`config.mk`:
```
export PLATFORM = ihp-sg13g2
export DESIGN_NAME = seg_scan_controller
export DESIGN_NICKNAME = d
export VERILOG_FILES = /design/src/rtl/seg_scan_pkg.sv /design/src/rtl/seg_scan_prescaler.sv /design/src/rtl/seg_scan_controller.sv
export SDC_FILE = /design/constraint.sdc
export NUM_CORES = 1
export LEC_CHECK = 0
export BUFFER_PORTS_ARGS = -buffer_cell sg13g2_buf_4
export CORE_ASPECT_RATIO = 1.2
export CORE_MARGIN = 17
export CORE_UTILIZATION = 61
export CTS_CLUSTER_SIZE = 6
export DETAILED_ROUTE_END_ITERATION = 8
export HOLD_SLACK_MARGIN = 0.06
export PLACE_DENSITY = 0.92
export SYNTH_ARGS = -nofsm -noshare
export SYNTH_HDL_FRONTEND = slang
export SYNTH_SLANG_ARGS = --single-unit
```
`constraint.sdc`:
```
create_clock -name clk -period 1.9 [get_ports clk]
set_input_delay 0.38 -clock clk [delete_from_list [all_inputs] [get_ports clk]]
set_output_delay 0.38 -clock clk [all_outputs]
set_load 0.005 [all_outputs]
```
`src/rtl/seg_scan_pkg.sv`:
```
// Shared types and constants for the 4-digit seven-segment scan sequencer.
package seg_scan_pkg;

  localparam int unsigned NIB_W  = 4;
  localparam int unsigned SEL_W  = 4;
  localparam int unsigned OUT_W  = 5;

  // Per-digit phase: drive the anode, show the nibble, then a dark guard slot.
  typedef enum logic [1:0] {
    PH_SEL   = 2'd0,
    PH_SHOW  = 2'd1,
    PH_BLANK = 2'd2
  } phase_e;

  localparam logic [OUT_W-1:0] BLANK_CODE = 5'b10000;
  localparam logic [SEL_W-1:0] SEL_OFF    = 4'b1111;

  // Active-low anode code indexed by digit number.
  localparam logic [3:0][SEL_W-1:0] SEL_CODE = {4'b1110, 4'b1101, 4'b1011, 4'b0111};

endpackage

```
`src/rtl/seg_scan_prescaler.sv`:
```
// Phase-length divider: phase_tick is high on the last cycle of every phase.
module seg_scan_prescaler #(
  parameter int unsigned TICK_DIV = 16
) (
  input  logic clk,
  input  logic rst,
  output logic phase_tick
);

  localparam int unsigned CNT_W = (TICK_DIV > 2) ? $clog2(TICK_DIV) : 1;

  logic [CNT_W-1:0] count;

  // Count 0..TICK_DIV-1; the tick register mirrors count == TICK_DIV-1.
  always_ff @(posedge clk) begin
    if (rst) begin
      count      <= '0;
      phase_tick <= 1'b0;
    end else if (count == CNT_W'(TICK_DIV - 1)) begin
      count      <= '0;
      phase_tick <= 1'b0;
    end else begin
      count      <= count + CNT_W'(1);
      phase_tick <= (count == CNT_W'(TICK_DIV - 2));
    end
  end

endmodule

```
`src/rtl/seg_scan_controller.sv`:
```
// Time-slices one seven-segment decoder across four digits with frame-atomic data commit.
module seg_scan_controller
  import seg_scan_pkg::*;
#(
  parameter int unsigned TICK_DIV = 16,
  parameter int unsigned DIGITS   = 4
) (
  input  logic                      clk,
  input  logic                      rst,
  input  logic [NIB_W*DIGITS-1:0]   data_in,
  input  logic                      load_valid,
  output logic                      load_ready,
  input  logic                      blank_lz,
  input  logic [DIGITS-1:0]         digit_en,
  output logic [SEL_W-1:0]          select,
  output logic [OUT_W-1:0]          nibble_out,
  output logic                      frame_done
);

  localparam int unsigned DATA_W = NIB_W * DIGITS;

  logic              phase_tick;
  logic [1:0]        digit;
  phase_e            phase;
  logic [DATA_W-1:0] active;
  logic [DATA_W-1:0] pending;
  logic              pending_full;

  logic [NIB_W-1:0]  cur_nib_c;
  logic              suppress_c;
  logic              frame_end_c;

  seg_scan_prescaler #(.TICK_DIV(TICK_DIV)) u_prescaler (
    .clk        (clk),
    .rst        (rst),
    .phase_tick (phase_tick)
  );

  assign load_ready = ~pending_full;

  // Current digit's nibble and whether its slot is dark (disabled or leading zero).
  always_comb begin
    cur_nib_c   = active[{digit, 2'b00} +: NIB_W];
    suppress_c  = ~digit_en[digit];
    if (blank_lz && (digit != 2'd0) && ((active >> {digit, 2'b00}) == '0)) begin
      suppress_c = 1'b1;
    end
    frame_end_c = phase_tick && (digit == 2'd3) && (phase == PH_BLANK);
  end

  // Scan FSM and registered decoder/anode outputs, one cycle behind the state.
  always_ff @(posedge clk) begin
    if (rst) begin
      digit      <= 2'd0;
      phase      <= PH_SEL;
      select     <= SEL_OFF;
      nibble_out <= BLANK_CODE;
      frame_done <= 1'b0;
    end else begin
      if (phase_tick) begin
        case (phase)
          PH_SEL:   phase <= PH_SHOW;
          PH_SHOW:  phase <= PH_BLANK;
          PH_BLANK: begin
            phase <= PH_SEL;
            digit <= digit + 2'd1;
          end
          default:  phase <= PH_SEL;
        endcase
      end
      select     <= suppress_c ? SEL_OFF : SEL_CODE[digit];
      nibble_out <= ((phase == PH_SHOW) && !suppress_c) ? {1'b0, cur_nib_c} : BLANK_CODE;
      frame_done <= frame_end_c;
    end
  end

  // Single-entry load slot; contents move to the display only at frame end.
  always_ff @(posedge clk) begin
    if (rst) begin
      active       <= '0;
      pending      <= '0;
      pending_full <= 1'b0;
    end else if (frame_end_c && pending_full) begin
      active       <= pending;
      pending_full <= 1'b0;
    end else if (load_valid && !pending_full) begin
      pending      <= data_in;
      pending_full <= 1'b1;
    end
  end

endmodule
```
==> impl_metrics.yaml, run 1 <==
placed_design:
  io_buffers: 34
  dp_hpwl_mm: 5.34
  dp.cells: 325
  place_area_um2: 5220
  gp_congestion: 0.456
clock_tree:
  cts.htree.levels: 3
  cts_setup_buffers: 0
  insertion_delay_ns: 0.23
  clockRootBuffer: "buf_4"
  cts_hold_buf: 0
  cts_max_path_buffers: 2
  numCtsBuffers: 9
  cts_tree: "done"
  path_clk_slew_ns: 0.05
  numClockSinks: 52
  cts_resized: 0
worst_setup_path:
  criticalPathCategory: "flop to flop"
  critPathSlowestCell: "dfrbpq_1"
  crit_required_ns: 2.02
  path_max_fanout: 7
  cp_slowest_stage_delay_ns: 0.26
  end_kind: "flop"
  worstPathCellList: "buf_1 > buf_1 > a22oi_1 > or4_1 > a22oi_1 > nor2b_1"
  arrival_ns: 1.40
  path_buf_inv: 2
  crit_path_start_kind: "flop"
  cp_top_family: "buffers and inverters"
power_and_ir_drop:
  peakVddDrop_mv: 2.92
  p_per_area_nw_per_um2: 371
  p_leak_nw: 132
grt:
  grt_busiest_layer: "Metal2"
  grt_pass1_vias: 1779
  grt_util_all_layers: 0.0693
  gr-usage-metal3: 0.0866
  antenna_found_initial: 0
  grt_util_metal4: 0
  grt_max_degree: 9
  globalRoute.totalOverflow: 0
  grtUsagemetal2: 0.207
  grt_pass1_wl_mm: 10.8
layout:
  finalNonFillerCells: 338
  drive_above_1_share: 0.189
  fin_area_um2: 5380
  area_growth_pct: 21.8
  layout_common_cells: "nand2_1 (60), dfrbpq_1 (52), tiehi (52), buf_4 (43), a21oi_1 (26)"
  multi_input_area_um2: 1640
  n_antenna_cell: 0
  final_common_cell: "nand2_1"
  design.final.nets: 360
  fillers: 301
  area.sequential_um2: 2550
run_status:
  outcome: "completed"
timing:
  finalSetupTns_ns: 0
  tightest_slew_ns: 0.273
  min_period_ns: 1.29
  finalCritPeriodShare: 0.677
  slew_violations: 0
  fin_skew_ns: 0.00559
  rsz0062_at_grt: "no"
  hold_viol_final: 0
  maxSlewHeadroom: 0.891
  fmax_mhz: 778
  drv_fanout: 0
  setup_viol: 0
route:
  ant_nets: 0
  finalWirelength_mm: 6.60
  dr.pass1.iters: 4
  drc: 0
  drtIter0Drc: 101
  via_per_inst: 5.24
  vias: 1770
  avgRoutedWirePerCell_um: 19.5
logic_synthesis:
  synthTopCellsByArea: "dfrbpq_1 (58%), nand2_1 (9.9%), a21oi_1 (5.3%)"
  ys_seq_area_frac: 0.577
  postSynthCellCount: 235
  ys_types: 33
  syn_area_um2: 4410
  ys_ff_latch: 52
  yosysTopAreaCellShare: 0.577
  synth_top_cell_by_area: "dfrbpq_1"
  syn_avg_cell_area_um2: 18.8
  yosysWarnings: 1
floorplanning:
  fp-row-count: 24
  die_h_um: 127
  taps: 0
  coreArea_um2: 7010
  ios: 35
  dieArea_um2: 14200
  die_x_um: 112
  start_util: 0.629
flow_run:
  maxCapViolations: 0
hold_path:
  hold_path.class: "flop to flop"
==> layer usage <==
layer / part of all wire / wire length, um / vias to the layer above
Metal3: 0.36 / 2390 / 31
Metal1: - / - / 985
Metal5: 0 / 0 / -
Metal2: 0.60 / 3950 / 754
Metal4: 0.038 / 248 / 0
==> where the power goes <==
part | internal [mW] | switching (mW)
combinational | 0.0402 | 0.0452
sequential | 1.49 | 0.0117
clock | 0.181 | 0.227
==> cell families after synthesis <==
group | count (synthesis) | share of synthesized area
compound gates | 38 | 0.0904
xor+xnor | 5 | 0.0164
buf+inv | 19 | 0.0493
flops | 52 | 0.577
mux | 7 | 0.0469
other cells | 1 | 0.00164
simple gates | 113 | 0.218
==> cell usage after synthesis <==
library cell	instances
a21oi_1	26
a21oi_2	9
a22oi_1	3
and2_1	1
and2_2	1
and4_1	2
buf_1	7
buf_16	1
buf_2	2
buf_4	2
buf_8	2
dfrbpq_1	52
inv_1	5
mux2_1	3
mux4_1	4
nand2_1	60
nand2_2	9
nand2b_1	2
nand3_1	3
nand3b_1	1
nand4_1	2
nor2_1	12
nor2b_1	10
nor2b_2	1
nor3_1	2
nor4_1	3
nor4_2	1
or2_1	1
or3_1	1
or4_1	1
tiehi	1
xnor2_1	3
xor2_1	2
==> through the flow <==
stage / hold slack [ns] / utilization / total power, mW / setup slack, ns
floorplan: 0.273 / - / 1.56 / 0.883
global placement: 0.280 / 0.745 / 1.60 / 0.633
detailed placement: 0.285 / 0.745 / 1.61 / 0.608
CTS: 0.291 / 0.767 / 2.01 / 0.616
global route: 0.274 / 0.767 / 2.06 / 0.507
finish: 0.296 / 0.767 / 2.00 / 0.614
==> worst min-delay path, delay by kind of cell, from the launching register on <==
| family | cells | cell delay (ns) |
|---|---|---|
| flip-flops | 1 | 0.19 |
| AND/OR/NAND/NOR | 1 | 0.03 |
| AO/OA/AOI/OAI | 1 | 0.04 |
==> flip-flops by register name, indices dropped and copies added, names as in the netlist <==
| name | flops |
|---|---|
| active | 16 |
| pending | 16 |
| nibble_out | 5 |
| select | 4 |
| u_prescaler.count | 4 |
| digit | 2 |
| phase | 2 |
| frame_done | 1 |
| pending_full | 1 |
| u_prescaler.phase_tick | 1 |
==> cell type report <==
class,instances,area share
Sequential cell,52,0.474
Multi-Input combinational cell,163,0.305
Timing Repair Buffer,53,0.117
Tie cell,52,0.0702
Clock buffer,9,0.0243
Inverter,5,0.00506
Clock inverter,4,0.00405
==> final timing paths <==
check | start | slack [ns] | cells past startpoint | to
setup / recovery | digit[0] | 0.61 | 6 | nibble_out[3]
hold / removal | pending[13] | 0.30 | 2 | active[13]
hold reg to reg | pending[13] | 0.30 | 2 | active[13]
setup reg to reg | digit[0] | 0.61 | 6 | nibble_out[3]
(Power assumes the default switching activity.)
==> inputs of run 2 (changes only) <==
--- a/config.mk
+++ b/config.mk
@@ -5,14 +5,15 @@
 export SDC_FILE = /design/constraint.sdc
 export NUM_CORES = 1
 export LEC_CHECK = 0
+export ABC_AREA = 1
 export BUFFER_PORTS_ARGS = -buffer_cell sg13g2_buf_4
 export CORE_ASPECT_RATIO = 1.2
 export CORE_MARGIN = 17
-export CORE_UTILIZATION = 61
+export CORE_UTILIZATION = 56
 export CTS_CLUSTER_SIZE = 6
 export DETAILED_ROUTE_END_ITERATION = 8
 export HOLD_SLACK_MARGIN = 0.06
-export PLACE_DENSITY = 0.92
+export PLACE_DENSITY = 0.85
 export SYNTH_ARGS = -nofsm -noshare
 export SYNTH_HDL_FRONTEND = slang
 export SYNTH_SLANG_ARGS = --single-unit
==> constraint.sdc (replaced) <==
create_clock -name clk -period 1.2 [get_ports clk]
set_input_delay 0.24 -clock clk [delete_from_list [all_inputs] [get_ports clk]]
set_output_delay 0.24 -clock clk [all_outputs]
set_load 0.005 [all_outputs]
==> run 2 against run 1 <==
Die area grew 5.3%; combinational power grew 73%; hold slack lost 0.13 ns; worst setup slack lost 0.51 ns; synthesized area shrank 1.4%; clock power grew 60%; largest cell class unchanged.
==> impl_metrics.yaml, run 2 <==
route:
  vias: 1910
  via_per_inst: 5.05
  drtIter0Drc: 74
  ant_nets: 0
  drc: 0
  avgRoutedWirePerCell_um: 17.7
  finalWirelength_mm: 6.69
  dr.pass1.iters: 4
logic_synthesis:
  yosysTopAreaCellShare: 0.586
  synthFlopType: "dfrbpq_1"
  synth_top_cell_by_area: "dfrbpq_1"
  syn_area_um2: 4350
  yosysWarnings: 1
  synth.most_common_cell: "dfrbpq_1"
  synth_common_cells: "dfrbpq_1 (52), inv_1 (44), o21ai_1 (42)"
  ys_seq_area_frac: 0.586
  syn_avg_cell_area_um2: 16.2
  ys_ff_latch: 52
  postSynthCellCount: 269
  ys_types: 22
  synthTopCellsByArea: "dfrbpq_1 (59%), o21ai_1 (8.8%), a21oi_1 (7.7%)"
timing:
  setup_viol: 0
  fmax_mhz: 910
  tightest_slew_ns: 0.202
  drv_fanout: 0
  min_period_ns: 1.10
  finalCritPeriodShare: 0.916
  hold_viol_final: 0
  hold_ws_ns: 0.163
  fin_skew_ns: 0.00454
  maxSlewHeadroom: 0.919
  setup_ws_ns: 0.101
  slew_violations: 0
clock_tree:
  cts.htree.levels: 3
  numClockSinks: 52
  cts_tree: "done"
  cts_hold_buf: 0
  insertion_delay_ns: 0.23
  path_clk_slew_ns: 0.05
  cts_max_path_buffers: 2
  clockRootBuffer: "buf_4"
  numCtsBuffers: 9
layout:
  design.final.nets: 400
  layout_common_cells: "tiehi (52), dfrbpq_1 (51), inv_1 (48), buf_4 (47), o21ai_1 (42)"
  n_antenna_cell: 0
  drive_above_1_share: 0.161
  final_common_cell: "tiehi"
  area_growth_pct: 24.6
  largestRegisters: "active: 16 flops, pending: 16 flops, nibble_out: 5 flops"
floorplanning:
  fp-row-count: 25
  ios: 35
  dieArea_um2: 14900
  die_h_um: 131
  die_x_um: 114
  start_util: 0.574
  coreArea_um2: 7580
  taps: 0
worst_setup_path:
  worstPathCellList: "inv_1 > nor3_2 > inv_1 > nor2_2 > nand2_2 > buf_1 > buf_1 > o21ai_1 > a21oi_1"
  critPathSlowestCell: "dfrbpq_1"
  crit_path_start_kind: "flop"
  criticalPathCategory: "flop to flop"
  path_max_fanout: 6
  cp_slowest_stage_delay_ns: 0.22
  end_kind: "flop"
  arrival_ns: 1.22
  crit_required_ns: 1.32
grt:
  grt_util_all_layers: 0.0646
  grt_pass1_vias: 1893
  antenna_found_initial: 0
  globalRoute.totalOverflow: 0
  grt_pass1_wl_mm: 10.8
  grt_max_degree: 9
placed_design:
  post-place-ws_ns: 0.0587
  gp_congestion: 0.487
  dp_hpwl_mm: 5.17
  io_buffers: 34
power_and_ir_drop:
  p_leak_nw: 167
  p_per_area_nw_per_um2: 588
  peakVddDrop_mv: 6.69
hold_path:
  hold_path.class: "input pin to flop"
flow_run:
  maxCapViolations: 0
run_status:
  outcome: "completed"
run 2: cell count changes in the layout (fill, tap and decap cells not counted), sizes merged, moves of 4 or more:
cell   previous run  this run
nand2            69        33
buf              62        67
nor3              2         7
nor2             12        18
inv               9        50
nand3             3         9
nor2b            11         5
mux4              4         0
o21ai             0        42
run 2: power by group:
group	switching, mW	internal [mW]
combinational	0.0791	0.0687
clock	0.364	0.286
sequential	0.0193	2.37
total	0.463	2.73
run 2: critical path, delay by kind of cell, from the launching register on:
family	cells	cell delay (ns)
flip-flops	1	0.22
AO/OA/AOI/OAI	2	0.12
buffers and inverters	4	0.33
AND/OR/NAND/NOR	3	0.31
run 2: area by class of cell:
type	instances	area [um^2]
clock buffers	9	131
flip-flops and latches	52	2550
clock inverters	4	21.8
inverters	46	254
tie cells	52	377
multi-input cells	157	1370
fillers	345	2150
repair buffers	58	717
run 2: metal layers:
| layer | vias to the layer above | wire length (um) | GRT usage |
|---|---|---|---|
| Metal1 | 1075 | - | - |
| Metal2 | 789 | 3760 | 0.166 |
| Metal5 | - | 0 | 0 |
| Metal3 | 46 | 2640 | 0.0984 |
| Metal4 | 0 | 283 | 0 |
run 2: cells by family (layout without fill, tap and decap cells):
group	after synthesis	count (layout)	synth area share
flip-flops	52	52	0.586
AND/OR/NAND/NOR	74	74	0.138
other	1	52	0.00167
buffers and inverters	59	117	0.0988
AO/OA/AOI/OAI	83	83	0.176
run 2: per-stage QoR:
| stage | cell area (um^2) | utilization | total power [mW] | cells | TNS [ns] |
|---|---|---|---|---|---|
| final | 5420 | 0.716 | 3.19 | 378 | 0 |
| after global routing | 5420 | 0.716 | 3.29 | 378 | -0.0110 |
| after CTS | 5380 | 0.710 | 3.21 | 376 | 0 |
| after detailed placement | 5230 | 0.690 | 2.57 | 363 | 0 |
| after global placement | 5230 | 0.690 | 2.56 | 363 | 0 |
| after floorplan | 4720 | - | 2.49 | 320 | 0 |
run 2: worst paths after layout:
path	from	to	slack [ns]	cells past startpoint
setup / recovery	u_prescaler.phase_tick	active[13]	0.10	9
hold / removal	data_in[7]	pending[7]	0.16	3
setup reg to reg	u_prescaler.phase_tick	active[13]	0.10	9
hold reg to reg	u_prescaler.count[0]	u_prescaler.count[0]	0.28	1
run 2: what timing repair did:
item,CTS,global route
setup endpoints to repair,1,15
pin swaps,0,2
setup buffers,0,2
resized for setup,1,5
